`config.mk`:
```
export PLATFORM = ihp-sg13g2
export DESIGN_NAME = falu_seq
export DESIGN_NICKNAME = d
export VERILOG_FILES = /design/src/rtl/falu_seq.sv
export SDC_FILE = /design/constraint.sdc
export NUM_CORES = 1
export LEC_CHECK = 0
export ABC_AREA = 1
export BUFFER_PORTS_ARGS = -buffer_cell sg13g2_buf_2
export CAP_MARGIN = 25
export CELL_PAD_IN_SITES_DETAIL_PLACEMENT = 1
export CELL_PAD_IN_SITES_GLOBAL_PLACEMENT = 1
export CORE_MARGIN = 24
export CORE_UTILIZATION = 40
export DETAILED_ROUTE_END_ITERATION = 16
export PLACE_DENSITY_LB_ADDON = 0.3
export SLEW_MARGIN = 40
export SYNTH_ARGS = -nofsm -noshare
export SYNTH_HDL_FRONTEND = slang
export SYNTH_SLANG_ARGS = --single-unit
```
`constraint.sdc`:
```
create_clock -name clk -period 2.95 [get_ports clk]
set_input_delay 0.4425 -clock clk [delete_from_list [all_inputs] [get_ports clk]]
set_output_delay 0.4425 -clock clk [all_outputs]
set_load 0.01 [all_outputs]
```
`src/rtl/falu_seq.sv`:
```
// falu_seq: multi-cycle floating-point add/sub/mul/div with valid/ready handshakes.
// One operation in flight; flush-to-zero on inputs and results; round toward zero.
module falu_seq #(
    parameter int unsigned EXP_W = 5,
    parameter int unsigned MAN_W = 10
) (
    input  logic                 clk,
    input  logic                 rst_n,
    input  logic                 in_valid,
    output logic                 in_ready,
    input  logic [EXP_W+MAN_W:0] a,
    input  logic [EXP_W+MAN_W:0] b,
    input  logic [1:0]           op,
    output logic                 out_valid,
    input  logic                 out_ready,
    output logic [EXP_W+MAN_W:0] result,
    output logic [3:0]           flags
);

    localparam int unsigned W     = 1 + EXP_W + MAN_W;
    localparam int unsigned AW    = MAN_W + 3;       // carry, hidden, fraction, guard
    localparam int unsigned QW    = MAN_W + 2;       // quotient bits / divider iterations
    localparam int unsigned NW    = 2 * MAN_W + 2;   // normaliser width (full product)
    localparam int unsigned E2    = EXP_W + 2;       // signed exponent width, no wrap
    localparam int unsigned LZ_W  = $clog2(NW + 1);
    localparam int unsigned CNT_W = $clog2(QW + 1);

    localparam logic [1:0] OP_ADD = 2'b00;
    localparam logic [1:0] OP_SUB = 2'b01;
    localparam logic [1:0] OP_MUL = 2'b10;
    localparam logic [1:0] OP_DIV = 2'b11;

    localparam logic [W-1:0] QNAN =
        {1'b0, {EXP_W{1'b1}}, {MAN_W{1'b0}}} | (W'(1) << (MAN_W - 1));
    localparam logic signed [E2-1:0] BIAS    = E2'((1 << (EXP_W - 1)) - 1);
    localparam logic signed [E2-1:0] EXP_MAX = E2'((1 << EXP_W) - 1);

    // flag bit positions
    localparam int unsigned F_INV = 3;
    localparam int unsigned F_DBZ = 2;
    localparam int unsigned F_OVF = 1;
    localparam int unsigned F_UNF = 0;

    typedef enum logic [2:0] {StIdle, StUnpack, StExec, StNorm, StDone} state_e;

    function automatic logic [W-1:0] inf_of(input logic s);
        return {s, {EXP_W{1'b1}}, {MAN_W{1'b0}}};
    endfunction

    function automatic logic [W-1:0] zero_of(input logic s);
        return {s, {(W - 1){1'b0}}};
    endfunction

    state_e                state_q;
    logic [W-1:0]          a_q, b_q;
    logic [1:0]            op_q;
    logic                  sa_q, sb_q, sp_q;
    logic [EXP_W-1:0]      ea_q, eb_q;
    logic [MAN_W:0]        ma_q, mb_q;
    logic                  spec_q;
    logic [W-1:0]          spec_res_q;
    logic [3:0]            spec_flags_q;
    logic [NW-1:0]         man_q;
    logic signed [E2-1:0]  exp_q;
    logic                  sign_q;
    logic [QW-1:0]         rem_q, quo_q;
    logic [CNT_W-1:0]      cnt_q;

    // ------------------------------------------------------------------
    // Unpack: field split, hidden bit, flush of subnormals, classification
    // ------------------------------------------------------------------
    logic [EXP_W-1:0] a_exp, b_exp;
    logic [MAN_W-1:0] a_frac, b_frac;
    logic             a_zero, b_zero, a_inf, b_inf, a_nan, b_nan, a_snan, b_snan;
    logic [MAN_W:0]   u_ma, u_mb;
    logic             u_sa, u_sb, u_sp;

    assign a_exp  = a_q[W-2 -: EXP_W];
    assign b_exp  = b_q[W-2 -: EXP_W];
    assign a_frac = a_q[MAN_W-1:0];
    assign b_frac = b_q[MAN_W-1:0];

    // exponent field zero covers both true zero and subnormals (flushed)
    assign a_zero = (a_exp == '0);
    assign b_zero = (b_exp == '0);
    assign a_inf  = (a_exp == '1) && (a_frac == '0);
    assign b_inf  = (b_exp == '1) && (b_frac == '0);
    assign a_nan  = (a_exp == '1) && (a_frac != '0);
    assign b_nan  = (b_exp == '1) && (b_frac != '0);
    assign a_snan = a_nan && !a_frac[MAN_W-1];
    assign b_snan = b_nan && !b_frac[MAN_W-1];

    assign u_ma = a_zero ? '0 : {1'b1, a_frac};
    assign u_mb = b_zero ? '0 : {1'b1, b_frac};
    assign u_sa = a_q[W-1];
    // subtraction is addition of the negated b
    assign u_sb = b_q[W-1] ^ (op_q == OP_SUB);
    assign u_sp = a_q[W-1] ^ b_q[W-1];

    logic             u_spec;
    logic [W-1:0]     u_spec_res;
    logic [3:0]       u_spec_flags;

    // Special-operand classification; these results bypass the arithmetic
    always_comb begin
        u_spec       = 1'b0;
        u_spec_res   = '0;
        u_spec_flags = '0;
        if (a_nan || b_nan) begin
            u_spec              = 1'b1;
            u_spec_res          = QNAN;
            u_spec_flags[F_INV] = a_snan || b_snan;
        end else begin
            unique case (op_q)
                OP_ADD, OP_SUB: begin
                    if (a_inf && b_inf) begin
                        u_spec = 1'b1;
                        if (u_sa != u_sb) begin
                            u_spec_res          = QNAN;
                            u_spec_flags[F_INV] = 1'b1;
                        end else begin
                            u_spec_res = inf_of(u_sa);
                        end
                    end else if (a_inf) begin
                        u_spec     = 1'b1;
                        u_spec_res = inf_of(u_sa);
                    end else if (b_inf) begin
                        u_spec     = 1'b1;
                        u_spec_res = inf_of(u_sb);
                    end
                end
                OP_MUL: begin
                    if ((a_inf && b_zero) || (a_zero && b_inf)) begin
                        u_spec              = 1'b1;
                        u_spec_res          = QNAN;
                        u_spec_flags[F_INV] = 1'b1;
                    end else if (a_inf || b_inf) begin
                        u_spec     = 1'b1;
                        u_spec_res = inf_of(u_sp);
                    end else if (a_zero || b_zero) begin
                        u_spec     = 1'b1;
                        u_spec_res = zero_of(u_sp);
                    end
                end
                OP_DIV: begin
                    if ((a_zero && b_zero) || (a_inf && b_inf)) begin
                        u_spec              = 1'b1;
                        u_spec_res          = QNAN;
                        u_spec_flags[F_INV] = 1'b1;
                    end else if (a_inf) begin
                        u_spec     = 1'b1;
                        u_spec_res = inf_of(u_sp);
                    end else if (b_inf) begin
                        u_spec     = 1'b1;
                        u_spec_res = zero_of(u_sp);
                    end else if (b_zero) begin
                        u_spec              = 1'b1;
                        u_spec_res          = inf_of(u_sp);
                        u_spec_flags[F_DBZ] = 1'b1;
                    end else if (a_zero) begin
                        u_spec     = 1'b1;
                        u_spec_res = zero_of(u_sp);
                    end
                end
            endcase
        end
    end

    // ------------------------------------------------------------------
    // Execute: aligned add/sub, full product, one restoring divide step
    // ------------------------------------------------------------------
    logic                 a_ge_b;
    logic [EXP_W-1:0]     big_e, small_e, exp_diff;
    logic [MAN_W:0]       big_m, small_m;
    logic                 big_s;
    logic [AW-1:0]        big_ext, small_ext, add_sum;
    logic [NW-1:0]        add_v, mul_v;
    logic                 div_ge;
    logic [QW-1:0]        rem_d, quo_d;
    logic signed [E2-1:0] exec_e;
    logic                 exec_s;

    // Datapath for the EXEC state
    always_comb begin
        a_ge_b    = {ea_q, ma_q} >= {eb_q, mb_q};
        big_e     = a_ge_b ? ea_q : eb_q;
        small_e   = a_ge_b ? eb_q : ea_q;
        big_m     = a_ge_b ? ma_q : mb_q;
        small_m   = a_ge_b ? mb_q : ma_q;
        big_s     = a_ge_b ? sa_q : sb_q;
        exp_diff  = big_e - small_e;
        big_ext   = {1'b0, big_m, 1'b0};
        // bits shifted past the guard are simply dropped
        small_ext = {1'b0, small_m, 1'b0} >> exp_diff;
        add_sum   = (sa_q != sb_q) ? big_ext - small_ext : big_ext + small_ext;
        // hidden-bit position lands on NW-2, carry on NW-1
        add_v     = NW'(add_sum) << (NW - AW);

        mul_v     = NW'(ma_q) * NW'(mb_q);

        div_ge    = rem_q >= QW'(mb_q);
        rem_d     = (div_ge ? rem_q - QW'(mb_q) : rem_q) << 1;
        quo_d     = {quo_q[QW-2:0], div_ge};

        unique case (op_q)
            OP_MUL: begin
                exec_e = E2'(ea_q) + E2'(eb_q) - BIAS;
                exec_s = sp_q;
            end
            OP_DIV: begin
                exec_e = E2'(ea_q) - E2'(eb_q) + BIAS;
                exec_s = sp_q;
            end
            default: begin
                exec_e = E2'(big_e);
                exec_s = big_s;
            end
        endcase
    end

    // ------------------------------------------------------------------
    // Normalise: leading-one detect, exponent adjust, truncate, pack
    // ------------------------------------------------------------------
    logic [NW-1:0]        norm_v;
    logic [LZ_W-1:0]      lz;
    logic signed [E2-1:0] norm_e;
    logic [MAN_W-1:0]     norm_frac;
    logic [W-1:0]         norm_res;
    logic [3:0]           norm_flags;

    // Value convention: leading one at NW-2 means exponent exp_q unchanged
    always_comb begin
        norm_v = (op_q == OP_DIV) ? (NW'(quo_q) << (NW - QW - 1)) : man_q;
        lz = '0;
        for (int i = 0; i < NW; i++) begin
            if (norm_v[i]) lz = LZ_W'(NW - 1 - i);
        end
        norm_e    = exp_q + E2'(1) - E2'(lz);
        norm_frac = MAN_W'((norm_v << lz) >> (NW - 1 - MAN_W));

        norm_res   = '0;
        norm_flags = '0;
        if (spec_q) begin
            norm_res   = spec_res_q;
            norm_flags = spec_flags_q;
        end else if (norm_v == '0) begin
            // exact zero sum: +0 unless both addends were -0
            norm_res = zero_of(sa_q & sb_q);
        end else if (norm_e >= EXP_MAX) begin
            norm_res          = inf_of(sign_q);
            norm_flags[F_OVF] = 1'b1;
        end else if (norm_e[E2-1] || (norm_e == '0)) begin
            norm_res          = zero_of(sign_q);
            norm_flags[F_UNF] = 1'b1;
        end else begin
            norm_res = {sign_q, norm_e[EXP_W-1:0], norm_frac};
        end
    end

    // ------------------------------------------------------------------
    // Control FSM with registered handshake outputs and datapath state
    // ------------------------------------------------------------------
    always_ff @(posedge clk) begin
        if (!rst_n) begin
            state_q      <= StIdle;
            in_ready     <= 1'b1;
            out_valid    <= 1'b0;
            result       <= '0;
            flags        <= '0;
            a_q          <= '0;
            b_q          <= '0;
            op_q         <= OP_ADD;
            sa_q         <= 1'b0;
            sb_q         <= 1'b0;
            sp_q         <= 1'b0;
            ea_q         <= '0;
            eb_q         <= '0;
            ma_q         <= '0;
            mb_q         <= '0;
            spec_q       <= 1'b0;
            spec_res_q   <= '0;
            spec_flags_q <= '0;
            man_q        <= '0;
            exp_q        <= '0;
            sign_q       <= 1'b0;
            rem_q        <= '0;
            quo_q        <= '0;
            cnt_q        <= '0;
        end else begin
            unique case (state_q)
                StIdle: begin
                    if (in_valid && in_ready) begin
                        a_q      <= a;
                        b_q      <= b;
                        op_q     <= op;
                        in_ready <= 1'b0;
                        state_q  <= StUnpack;
                    end
                end
                StUnpack: begin
                    sa_q         <= u_sa;
                    sb_q         <= u_sb;
                    sp_q         <= u_sp;
                    ea_q         <= a_exp;
                    eb_q         <= b_exp;
                    ma_q         <= u_ma;
                    mb_q         <= u_mb;
                    spec_q       <= u_spec;
                    spec_res_q   <= u_spec_res;
                    spec_flags_q <= u_spec_flags;
                    rem_q        <= QW'(u_ma);
                    quo_q        <= '0;
                    cnt_q        <= '0;
                    state_q      <= StExec;
                end
                StExec: begin
                    exp_q  <= exec_e;
                    sign_q <= exec_s;
                    if (op_q == OP_DIV) begin
                        // specials still iterate so latency stays fixed per op
                        rem_q <= rem_d;
                        quo_q <= quo_d;
                        cnt_q <= cnt_q + CNT_W'(1);
                        if (cnt_q == CNT_W'(QW - 1)) state_q <= StNorm;
                    end else begin
                        man_q   <= (op_q == OP_MUL) ? mul_v : add_v;
                        state_q <= StNorm;
                    end
                end
                StNorm: begin
                    result    <= norm_res;
                    flags     <= norm_flags;
                    out_valid <= 1'b1;
                    state_q   <= StDone;
                end
                StDone: begin
                    if (out_ready) begin
                        out_valid <= 1'b0;
                        flags     <= '0;
                        in_ready  <= 1'b1;
                        state_q   <= StIdle;
                    end
                end
                default: state_q <= StIdle;
            endcase
        end
    end

endmodule

```
Yosys cells after proc, flatten, opt, wreduce, memory -nomap -nowiden
Cells that the tools add are included.
{"block": "word_totals", "elab_cells": 204, "reg_bits": 171, "output_inout_bits": 22}
{"block": "classes", "n_eq_ne": 16, "n_mux": 102, "n_shift": 2, "addsub": 11, "n_bitwise": 4, "order_cmp": 3, "n_mul": 1, "reduce_logical": 41}
{"cell": "2-to-1 mux 16 bit", "count": 15}
{"cell": "2-to-1 mux 5 bit", "count": 24}
{"cell": "2-to-1 mux 11 bit", "count": 5}
{"cell": "one-hot mux 12 bit (2 select lines)", "count": 2}
{"cell": "one-hot mux 16 bit (3 select lines)", "count": 1}
{"cell": "2-to-1 mux 22 bit", "count": 2}
{"cell": "2-to-1 mux 1 bit", "count": 31}
{"cell": "2-to-1 mux 15 bit", "count": 2}
{"cell": "2-to-1 mux 12 bit", "count": 2}
{"cell": "zero test 22 bit", "count": 1}
{"cell": "multiplier 11 x 11 -> 22 bit", "count": 1}
{"cell": "left shift 22 x 5 -> 21 bit", "count": 1}
{"cell": "zero test 10 bit", "count": 2}
{"cell": "nonzero test 10 bit", "count": 2}
{"cell": "greater-or-equal comparator 16 bit", "count": 1}
{"cell": "one-hot mux 4 bit (2 select lines)", "count": 2}
{"cell": "one-hot mux 3 bit (5 select lines)", "count": 1}
{"cell": "one-hot mux 7 bit (2 select lines)", "count": 1}
{"cell": "adder 12 x 13 -> 13 bit", "count": 1}
{"cell": "2-to-1 mux 13 bit", "count": 1}
{"cell": "right shift 12 x 5 -> 13 bit", "count": 1}
{"cell": "subtractor 12 x 13 -> 13 bit", "count": 1}
{"cell": "greater-or-equal comparator 12 x 11 -> 1 bit", "count": 1}
{"cell": "2-to-1 mux 3 bit", "count": 4}
{"cell": "38 further kinds", "count": 75}

Logic depth before layout (Yosys ltp)
Gate-level depths: netlist of run 1.
{"block": "logic_depth", "word_depth": 32, "ltp_mapped": 47}

Worst setup path after synthesis of run 1
Ideal clock, no wire load.
{"block": "synth_path", "kind": "reg-to-reg", "from": "register eb_q[4]", "to": "register man_q[18]", "path_buffers": 5, "arrival_ns": 2.744, "setup_slack_ns": 0.083, "setup_ns": 0.122, "path_stages_with_launch": 39, "period_less_slack_ns": 2.867, "required_ns": 2.828, "path_cell_list": "dfrbpq_1 -> buf_8 -> xor2_1 -> nor2_2 -> inv_4 -> o21ai_1 -> a21oi_2 -> nand2_2 -> buf_8 -> nand2_2 -> nand3_1 -> nand2_2 -> nand2_2 -> buf_8 -> buf_8 -> o21ai_1 -> nand2_1 -> nand3_1 -> [... 3 more ...] -> nand2_2 -> nand2_2 -> nand2_2 -> nand2_2 -> nand2_2 -> nand2_2 -> nand2_2 -> nand2_2 -> nand2_2 -> nand2_2 -> nand2_2 -> nand2_2 -> nand2_2 -> nand2_2 -> o21ai_1 -> xnor2_1 -> nand2_2 -> a21oi_2"}
{"block": "synth_between", "elab_chain_len": 7, "word_cells_on_any_way": 11, "cone_classes": "add/sub (3); order compare (1); shift (1); mux (6)"}
{"element": "start, declared", "line_no": "58", "text": "logic [EXP_W-1:0] ea_q, eb_q;"}
{"element": "start signal, assigned", "line_no": "305", "text": "eb_q <= b_exp;"}
{"element": "greater-or-equal comparator 16 bit", "line_no": "185", "text": "a_ge_b = {ea_q, ma_q} >= {eb_q, mb_q};"}
{"element": "2-to-1 mux 5 bit (on tied branches)", "line_no": "186, 187"}
{"element": "subtractor 5 bit", "line_no": "191", "text": "exp_diff = big_e - small_e;"}
{"element": "right shift 12 x 5 -> 13 bit", "line_no": "194", "text": "small_ext = {1'b0, small_m, 1'b0} >> exp_diff;"}
{"element": "adder 12 x 13 -> 13 bit or subtractor 12 x 13 -> 13 bit (tied branches)", "line_no": "195", "text": "add_sum = (sa_q != sb_q) ? big_ext - small_ext : big_ext + small_ext;"}
{"element": "2-to-1 mux 13 bit (*)", "line_no": "195"}
{"element": "2-to-1 mux 22 bit (*)", "line_no": "326", "text": "man_q <= (op_q == OP_MUL) ? mul_v : add_v;"}
{"element": "end signal, assigned", "line_no": "326"}
{"element": "end, declared", "line_no": "63", "text": "logic [NW-1:0] man_q;"}
Every way passes the cells marked *; elsewhere a longest branch is shown, timed or not.
A chain may end at the register's enable or synchronous reset.

Worst setup path in the final report of run 1
{"block": "layout_path", "from": "register mb_q[10]", "to": "register man_q[19]"}
{"block": "layout_between", "elab_chain_len": 7, "word_cells_on_any_way": 12, "cone_classes": "add/sub (3); mul (1); order compare (1); shift (1); mux (6)"}
{"element": "start, declared", "line_no": "59", "text": "logic [MAN_W:0] ma_q, mb_q;"}
{"element": "start signal, assigned", "line_no": "307", "text": "mb_q <= u_mb;"}
{"element": "greater-or-equal comparator 16 bit", "line_no": "185"}
{"element": "2-to-1 mux 5 bit (on tied branches)", "line_no": "186, 187"}
{"element": "subtractor 5 bit", "line_no": "191"}
{"element": "right shift 12 x 5 -> 13 bit", "line_no": "194"}
{"element": "adder 12 x 13 -> 13 bit or subtractor 12 x 13 -> 13 bit (tied branches)", "line_no": "195"}
{"element": "2-to-1 mux 13 bit", "line_no": "195"}
{"element": "2-to-1 mux 22 bit (*)", "line_no": "326"}
Marks and branches as above.

==> results of run 1 <==
-- critical path, delay by kind of cell, from the launching register on --
kind,cells,cell delay [ns]
simple gates,25,1.94
buf+inv,5,0.41
compound gates,6,0.53
flops,1,0.23
-- state kept, by name (all words and copies together) (netlist names), 2 cells and up --
signal,cells
man_q,22
ea_q,5
exp_q,7
state_q,3
quo_q,12
spec_flags_q,2
mb_q,11
spec_res_q,3
result,16
flags,4
op_q,2
cnt_q,4
rem_q,12
a_q,16
ma_q,11
eb_q,5
b_q,16
-- placed cells by master (no fill, tap or decap), types with 30 or more instances in the layout --
cell and n:
a21oi_2 41, a21oi_1 205, nand2b_1 67, nor2_1 212, tiehi 158, dfrbpq_1 142
xnor2_1 137, nor2_2 35, buf_2 101, inv_1 255, buf_8 57, nor2b_1 30
xor2_1 110, o21ai_1 261, a22oi_1 35, buf_1 579, nand3_1 93, nand2_1 418
nand2_2 99
-- area by class of cell --
class	count	area, um2
Fill cell	5494	33800
Multi-Input combinational cell	1855	17800
Sequential cell	158	7770
Timing Repair Buffer	716	5890
Inverter	273	1540
Clock buffer	49	1500
Tie cell	158	1150
Clock inverter	2	10.9
-- per-stage QoR --
step	setup WS [ns]	setup TNS [ns]
2_1_floorplan	0.0833	0
3_3_place_gp	-0.178	-0.968
3_5_place_dp	-0.336	-2.86
4_1_cts	-0.240	-1.83
5_1_grt	-0.549	-8.25
6_report	-0.264	-2.04
-- what timing repair did --
action	4_1_cts	5_1_grt
hold endpoints to repair	0	0
endpoints found under the setup margin	29	42
resized for setup	53	117
pin swaps	53	117
hold buffers	0	0
setup buffers	39	65
-- power breakdown --
group / internal, W / switching [W]
sequential: 0.00322 / 0.000113
combinational: 0.00281 / 0.00417
clock: 0.00161 / 0.000771
-- cells by family after synthesis --
logic type | count (synthesis)
xor gates and xnor gates | 247
muxes | 2
AOI/OAI and AO/OA | 569
other | 1
and+or+nand+nor | 1037
DFF | 158
buffers and inverters | 422
-- layer usage --
layer | up-vias | global-route usage | share of wire
Metal5 | - | 0 | 0.00069
Metal4 | 9 | 0.00276 | 0.039
Metal2 | 8123 | 0.259 | 0.56
Metal3 | 425 | 0.150 | 0.40
Metal1 | 9306 | - | -
-- final timing paths --
check                        start                     end  depth (start not counted)
max reg2reg  mb_q[10]$_SDFFE_PN0P_  man_q[19]$_SDFFE_PN0P_                         36
max          mb_q[10]$_SDFFE_PN0P_  man_q[19]$_SDFFE_PN0P_                         36
min                           b[1]     b_q[1]$_SDFFE_PN0P_                          3
min reg2reg  cnt_q[1]$_SDFFE_PN0P_   cnt_q[1]$_SDFFE_PN0P_                          2
==> summary.md, run 1 <==
| Metric | Value |
|---|---|
| Outcome | `finished with violations` |
| Failing checks | `fanout limit, setup timing` |
| Placed Instances | `between 3,000 and 4,000` |
| XOR/XNOR Fraction of Synth Area | `0.126` |
| Layout Skew | `0.0122 ns` |
| Library cells used by synthesis | `36` |
| Clock Sinks | `around 160` |
| Antenna-violating nets left | `0` |
| Hold Crit Class | `input pin to register` |
| Tmin final | `around 3.2 ns` |
| # diodes | `0` |
| Power Dens Cells | `356 nW/um2` |
| Final Cycle Share | `1.09` |
| Via density | `5.56` |
| Remaining DRCs | `0` |
| Drt pass-1 iters | `5` |
| Most common cell in the netlist | `nand2_1` |
| Final Hold Fails | `0` |
| Initial antenna violation count | `0` |
| Metal2 wire length | `about 44,000 um` |
| CTS tree | `built` |
| Design Area, Final | `35,700 um2` |
| Rows | `a little under 70` |
| Routed length per instance | `24.4 um` |
| Worst Path Required | `3.21 ns` |
| Fmax | `0.311 GHz` |
| Area of the die | `99,100 um2` |
| Pin count of the biggest net entering global routing | `17` |
| Main combinational cell family by area after synthesis | `simple AND/OR/NAND/NOR gates` |
| Synthesized flop and latch total | `between 150 and 200` |
| Metal4 wire len | `3060 um` |
| Final WS setup | `-0.264 ns` |
| Overflow after GRT | `0` |
| Reg clk slew, reported paths | `~0.03 ns` |
| DP HPWL | `around 63,000 um` |
| Well Taps | `0` |
| DR vias | `17,900` |
| Number of setup violations in the final report | `13` |
| Sequential area share after synthesis | `0.272` |
| Worst hold slack | `0.276 ns` |
| Synth warn | `1` |
| CP max stage cell | `dfrbpq_2` |
| CP max stage delay | `0.23 ns` |
| Top cells by area, synth | `dfrbpq_1 27%, nand2_1 12%, o21ai_1 8.3%, a21oi_1 7.6%, xnor2_1 7.0%` |
| Worst skew pair latency | `0.38 ns` |
| PnR Total Power | `0.0127 W` |
| Area of the core | `69,500 um2` |
| Final WL | `78,200 um` |
| Synth area leader | `dfrbpq_1` |
| CP startpoint kind | `register` |
| I/O Buffers | `59` |
| Max Root-Sink Buffers | `3` |
| Metal3 wire length | `31,500 um` |
| GRT Total Usage | `0.100` |
| Post-synthesis mux area share | `0.00128` |
| Final Non-Filler Cells | `3,211` |
| Syn Inst Count | `2,436` |
| Clock root buffer | `buf_8` |
| Number of global-route vias before repair | `17,900` |
| Nets@finish | `3,249` |
| CTS H-tree lvls | `5` |
| FF-to-FF setup slack | `-0.26 ns` |
| Final Max Tran Viols | `0` |
| First-pass GRT wire length | `119,000 um` |
| CP arrival | `3.48 ns` |
| Worst Path Max Fanout | `6` |
| Simple-gate share of the synthesized area | `0.294` |
| Worst path most repeated cell | `nand2_2` |
| Placer Congestion | `0.510` |
| Synthesized area | `28,500 um2` |
| DRT iter0 DRCs | `roughly 970` |
| Layout cell share with drive strength beyond 1 | `0.127` |
| Static Leak | `about 1900 nW` |
| Compound-Gate Fraction of Synth Area | `0.189` |
| Primary FF master, synth | `dfrbpq_1` |
| Peak supply drop | `0.0131 V` |
| Die width | `315 um` |
| Post-synth top area share | `0.272` |
| Die height | `315 um` |
| Final Util | `0.514` |
| Synth cell count leaders | `454 x nand2_1, 261 x o21ai_1, 260 x inv_1, 239 x a21oi_1, 236 x nor2_1` |
| MaxCap Viol Count | `0` |
| TritonCTS buffer count | `49` |
| Area Overhead vs Synth | `25.4%` |
| Critical Path End Type | `register` |
| Ports | `60` |
| Crit path kind | `register to register` |
| Max-fanout violation count | `1` |
| Syn_area_per_cell | `11.7 um2` |
| Worst Tran Pin Value | `0.571 ns` |
| Max transition margin | `0.772` |
| RSZ-0062 raised after global routing | `true` |
| Initial core utilization | `0.410` |
| Placed instance area | `32,700 um2` |
Note: power is estimated with default switching activity, not from simulation.
==> run 2, diff against run 1 <==
Settings changed: CTS_BUF_LIST set to sg13g2_buf_2.
==> run 2 against run 1 <==
Against the previous run: the flow still finishes with violations (fanout limit, setup timing); highest routed layer is now Metal4; total power down 13%; clock skew up 0.0083 ns; non-clock buffer count up 4; clock-buffer cell count unchanged; flip-flop and latch count unchanged.
==> summary.md, run 2 (synthesis gave the netlist of run 1 again) <==
| Metric | Value |
|---|---|
| Outcome | `finished with violations` |
| Failing checks | `fanout limit, setup timing` |
| Rows | `69` |
| MaxCap Viol Count | `0` |
| Die height | `315 um` |
| Cell count along the critical path | `between 40 and 50` |
| Layout Skew | `roughly 0.020 ns` |
| PnR Total Power | `0.0110 W` |
| Critical Path End Type | `register` |
| Fmax | `0.305 GHz` |
| Hold Crit Class | `input pin to register` |
| Max transition margin | `0.777` |
| Final Util | `0.497` |
| Capturing point of the worst reg2reg path | `man_q[18]$_SDFFE_PN0P_` |
| Worst skew pair latency | `0.46 ns` |
| Number of global-route vias before repair | `17,900` |
| Pint | `0.00627 W` |
| Pin count of the biggest net entering global routing | `17` |
| Power Dens Cells | `318 nW/um2` |
| I/O Buffers | `59` |
| Net Sw Frac | `0.430` |
| Worst path most repeated cell | `nand2_2` |
| DR vias | `17,900` |
| Remaining DRCs | `0` |
| Sequential power share | `0.299` |
| Setup crit end | `man_q[18]$_SDFFE_PN0P_` |
| Worst Path Buf+Inv | `5` |
| DRT iter0 DRCs | `947` |
| Antenna-violating nets left | `0` |
| # fillers | `5,608` |
| Biggest register | `man_q` |
| Nets@finish | `approximately 3,300` |
| Final Max Tran Viols | `0` |
| Clock Power Share | `0.079` |
| Dpl ws | `-0.336 ns` |
| Logic pwr share | `0.621` |
| Final Hold Fails | `0` |
| CP max stage cell | `dfrbpq_2` |
| CP startpoint kind | `register` |
| Worst hold slack | `just under 0.2 ns` |
| TritonCTS buffer count | `49` |
| Initial core utilization | `0.410` |
| Max-fanout violation count | `1` |
| Well Taps | `0` |
| Initial antenna violation count | `1` |
| Placed Instances | `3,059` |
| Crit path kind | `register to register` |
| Metal2 Track Usage GR | `0.253` |
| Reg2reg start | `ma_q[1]$_SDFFE_PN0P_` |
| Max reg flops | `22` |
| Final WS setup | `-0.329 ns` |
| FF-to-FF setup slack | `-0.33 ns` |
| Clock root buffer | `buf_2` |
| # diodes | `0` |
| Psw | `~0.0047 W` |
| Delay-heaviest family, CP | `simple AND/OR/NAND/NOR gates` |
| Static Leak | `between 1500 and 2000 nW` |
| Commonest non-fill, non-tap cell in the layout | `buf_1` |
| Worst Path Max Fanout | `5` |
| Drt pass-1 iters | `5` |
| Area of the die | `99,100 um2` |
| Final Non-Filler Cells | `approximately 3,200` |
| Worst Path Required | `3.29 ns` |
| Worst Setup SP | `ma_q[1]$_SDFFE_PN0P_` |
| Final Cycle Share | `1.11` |
| Layout cell share with drive strength beyond 1 | `0.121` |
| Peak supply drop | `about 0.012 V` |
| R2R cell count | `41` |
| Area Overhead vs Synth | `21.4%` |
| Placer Congestion | `0.510` |
| CP max stage delay | `0.23 ns` |
| Grt Metal3 use | `0.150` |
| First-pass GRT wire length | `around 120,000 um` |
| Global routing usage on Metal4 | `0.00198` |
| DP HPWL | `63,200 um` |
| Overflow after GRT | `0` |
| Reg clk slew, reported paths | `0.07 ns` |
| GR peak layer | `Metal2` |
| Area of the core | `69,500 um2` |
| Die width | `between 300 and 400 um` |
| Tmin final | `3.28 ns` |
| Max Root-Sink Buffers | `3` |
| CTS H-tree lvls | `5` |
| Number of setup violations in the final report | `13` |
| CP arrival | `between 3 and 4 ns` |
| Clock Sinks | `approximately 160` |
| GRT Total Usage | `0.0988` |
| CTS tree | `built` |
| Routed length per instance | `23.9 um` |
| Final WL | `roughly 77,000 um` |
| Worst Tran Pin Value | `about 0.56 ns` |
| Most frequent cells in the layout | `582 x buf_1, 429 x nand2_1, 261 x o21ai_1` |
| RSZ-0062 raised after global routing | `true` |
| Ports | `60` |
| Via density | `5.58` |
-- run 2: cell count changes in the layout (fill, tap and decap cells not counted), sizes merged --
cell / change
buf: +4
-- run 2: worst min-delay path by stage --
stage	from	end	slack, ns	cells after the start
CTS	a[8]	a_q[8]$_SDFFE_PN0P_	0.16	3
floorplan	cnt_q[1]$_SDFFE_PN0P_	cnt_q[1]$_SDFFE_PN0P_	0.26	2
global placement	cnt_q[1]$_SDFFE_PN0P_	cnt_q[1]$_SDFFE_PN0P_	0.28	2
global route	a[8]	a_q[8]$_SDFFE_PN0P_	0.12	3
finish	a[8]	a_q[8]$_SDFFE_PN0P_	0.19	3
detailed placement	state_q[0]$_SDFFE_PN0P_	state_q[0]$_SDFFE_PN0P_	0.29	1
-- run 2: area by class of cell --
type / count / area [um2] / area share
Clock buffer: 49 / 445 / 0.0129
Sequential cell: 158 / 7770 / 0.225
Inverter: 273 / 1540 / 0.0445
Timing Repair Buffer: 720 / 5880 / 0.170
Clock inverter: 2 / 10.9 / 0.000315
Multi-Input combinational cell: 1855 / 17800 / 0.514
Tie cell: 158 / 1150 / 0.0332
-- run 2: repair_timing --
action                     in CTS  in global routing
hold buffers                    0                  0
resized for setup              50                 97
setup endpoints to repair      21                 42
pin swaps                      47                 96
gates cloned                    0                  0
setup buffers                  45                 66
-- run 2: layer usage --
metal   wire, um  up-vias
Metal2     42500     8198
Metal5         0        -
Metal4      3040        0
Metal1         -     9290
Metal3     31400      452
-- run 2: metrics by stage --
step / instance area (um2) / setup TNS [ns]
final: 34500 / -2.96
after global routing: 34500 / -9.45
after CTS: 33600 / -1.67
after detailed placement: 32700 / -2.86
after global placement: 32700 / -0.968
after floorplan: 29600 / 0
-- run 2: power groups by stage --
stage	clock [W]	combinational [W]	sequential, W
floorplan	0	0.00413	0.00329
finish	0.000874	0.00683	0.00329
global placement	0	0.00580	0.00333
CTS	0.000885	0.00621	0.00329
detailed placement	0	0.00609	0.00334
global route	0.000984	0.00754	0.00330
-- run 2: worst min-delay path, cell delays in order --
cell     delay [ns]
buf_2          0.06
o21ai_1        0.09
a21oi_1        0.03
==> run 3, diff against run 2 <==
Settings changed: MAX_ROUTING_LAYER set to Metal4.
Clock period 2.95 ns to 3.65 ns, I/O delays scaled along.
==> run 3 against run 2 <==
Against the previous run: the flow finishes with violations (fanout limit); die area unchanged; clock skew rose by 0.0059 ns; global-route usage rose by 2.4 points; sequential share of layout area rose by 3.1 points; sequential power down 19%; utilization decreased by 6.0 points; non-clock buffer count shrank 460; clock-buffer cell count is the same; via count fell by 11%; maximum frequency decreased by 4.0%; critical path depth fell by 14; worst hold slack better by 0.091 ns.
==> summary.md, run 3 (synthesis gave the netlist of run 1 again) <==
| Metric | Value |
|---|---|
| Failing checks | `fanout limit` |
| Fmax | `0.293 GHz` |
| Rows | `a little under 70` |
| Final Max Tran Viols | `0` |
| Max-fanout violation count | `1` |
| Power Dens Cells | `around 250 nW/um2` |
| Area of the core | `69,500 um2` |
| DRT iter0 DRCs | `813` |
| Number of global-route vias before repair | `16,400` |
| MaxCap Viol Count | `0` |
| Worst Hold Path EP | `a_q[9]$_SDFFE_PN0P_` |
| # fillers | `about 5,500` |
| Final WL | `68,300 um` |
| Clock Sinks | `158` |
| Initial antenna violation count | `1` |
| Nets@finish | `2,793` |
| Dpl ws | `~0.094 ns` |
| Worst Path Max Fanout | `7` |
| Number of setup violations in the final report | `0` |
| Worst Setup SP | `mb_q[3]$_SDFFE_PN0P_` |
| Layout cell share with drive strength beyond 1 | `0.0933` |
| DR vias | `approximately 16,000` |
| CTS tree | `built` |
| Overflow after GRT | `0` |
| Layout Skew | `0.0264 ns` |
| CP startpoint kind | `register` |
| Clock root buffer | `buf_2` |
| GRT Total Usage | `0.123` |
| CTS Hold Bufs | `0` |
| Tmin final | `3.42 ns` |
| FF-to-FF setup slack | `0.23 ns` |
| Area of the die | `99,100 um2` |
| Via density | `~5.8` |
| I/O Buffers | `between 50 and 60` |
| Area of the multi-input gates | `between 15,000 and 20,000 um2` |
| Biggest register | `man_q` |
| Antenna-violating nets left | `0` |
| Final Hold Fails | `0` |
| PnR Total Power | `0.00772 W` |
| Die height | `315 um` |
| Reg clk slew, reported paths | `about 0.070 ns` |
| Hold Crit Class | `input pin to register` |
| Hold path depth | `3` |
| Final Util | `0.437` |
| Most frequent cells in the layout | `450 x nand2_1, 261 x o21ai_1, 260 x inv_1` |
| Worst Tran Pin Value | `0.507 ns` |
| Max reg flops | `22` |
| Area Overhead vs Synth | `6.80%` |
| DP HPWL | `around 57,000 um` |
| Max Root-Sink Buffers | `3` |
| Hold path startpoint | `a[9]` |
| Outcome | `finished with violations` |
| R2R cell count | `27` |
| Pin count of the biggest net entering global routing | `17` |
| Static Leak | `2220 nW` |
| Placer Congestion | `between 0.6 and 0.7` |
| Initial core utilization | `0.410` |
| Routed length per instance | `between 20 and 25 um` |
| Remaining DRCs | `0` |
| Drt pass-1 iters | `5` |
| CTS H-tree lvls | `5` |
| CP arrival | `3.77 ns` |
| Die width | `315 um` |
| Commonest non-fill, non-tap cell in the layout | `nand2_1` |
| First-pass GRT wire length | `107,000 um` |
| Setup total negative slack | `0 ns` |
| Ports | `60` |
| Peak supply drop | `0.0106 V` |
| FF+latch area | `between 7000 and 8000 um2` |
| Well Taps | `0` |
| Worst Path Required | `4.00 ns` |
| Max transition margin | `0.798` |
| TritonCTS buffer count | `49` |
| Worst skew pair latency | `0.47 ns` |
| Final WS setup | `0.235 ns` |
| Crit path kind | `register to register` |
| Critical Path End Type | `register` |
| Capturing point of the worst reg2reg path | `man_q[18]$_SDFFE_PN0P_` |
| Final Cycle Share | `0.936` |
| Reg2reg start | `mb_q[3]$_SDFFE_PN0P_` |
[run 3: area by class of cell]
cell class | instances | share of cell area
antenna | 1 | 0.000179
clock buffer | 49 | 0.0146
clock inverter | 2 | 0.000358
inverter | 273 | 0.0504
multi-input combinational | 1855 | 0.573
sequential | 158 | 0.255
tie | 158 | 0.0377
timing repair buffer | 260 | 0.0679
[run 3: worst max path at each step]
stage	to	cells after the start
3_5_place_dp	man_q[18]$_SDFFE_PN0P_	27
2_1_floorplan	man_q[18]$_SDFFE_PN0P_	38
4_1_cts	man_q[18]$_SDFFE_PN0P_	27
6_report	man_q[18]$_SDFFE_PN0P_	27
3_3_place_gp	man_q[18]$_SDFFE_PN0P_	32
5_1_grt	man_q[18]$_SDFFE_PN0P_	27
[run 3: worst max-delay path: stages (launching register included)]
cell      delay [ns]
dfrbpq_2        0.22
buf_4           0.14
buf_1           0.12
nand2_2         0.07
xor2_1          0.13
xor2_1          0.17
xnor2_1         0.16
xnor2_1         0.15
xnor2_1         0.15
xor2_1          0.18
xor2_1          0.19
xor2_1          0.18
xnor2_1         0.15
nor2_2          0.09
inv_4           0.03
nand3_1         0.10
o21ai_1         0.20
nand3_1         0.13
nand2_2         0.08
nand2_2         0.05
nand2_2         0.05
nand2_2         0.05
nand2_2         0.05
nand2_2         0.06
o21ai_1         0.11
xnor2_1         0.12
a21oi_1         0.10
a21oi_2         0.08
[run 3: through the flow]
stage          area, um2  std cells  hold WS [ns]
3_3_place_gp       29600       2667         0.274
3_5_place_dp       29600       2667         0.283
6_report           30400       2756         0.285
2_1_floorplan      29600       2593         0.265
4_1_cts            30000       2718         0.237
5_1_grt            30400       2756         0.192
[run 3: what timing repair did]
action / in CTS / in global routing
setup endpoints to repair: 0 / 24
resized for setup: 0 / 36
setup buffers: 0 / 37
[run 3: metal layers]
| metal | vias to the layer above | GRT usage | share of wire | wire length, um |
|---|---|---|---|---|
| Metal1 | 8366 | - | - | - |
| Metal4 | 0 | 0.000646 | 0.024 | 1620 |
| Metal5 | - | - | 0 | 0 |
| Metal3 | 282 | 0.142 | 0.43 | 29700 |
| Metal2 | 7248 | 0.222 | 0.54 | 37000 |
[run 3: power breakdown]
group / internal (W) / switching, W
clock network: 0.000268 / 0.000450
registers: 0.00257 / 0.0000952
logic: 0.00146 / 0.00287
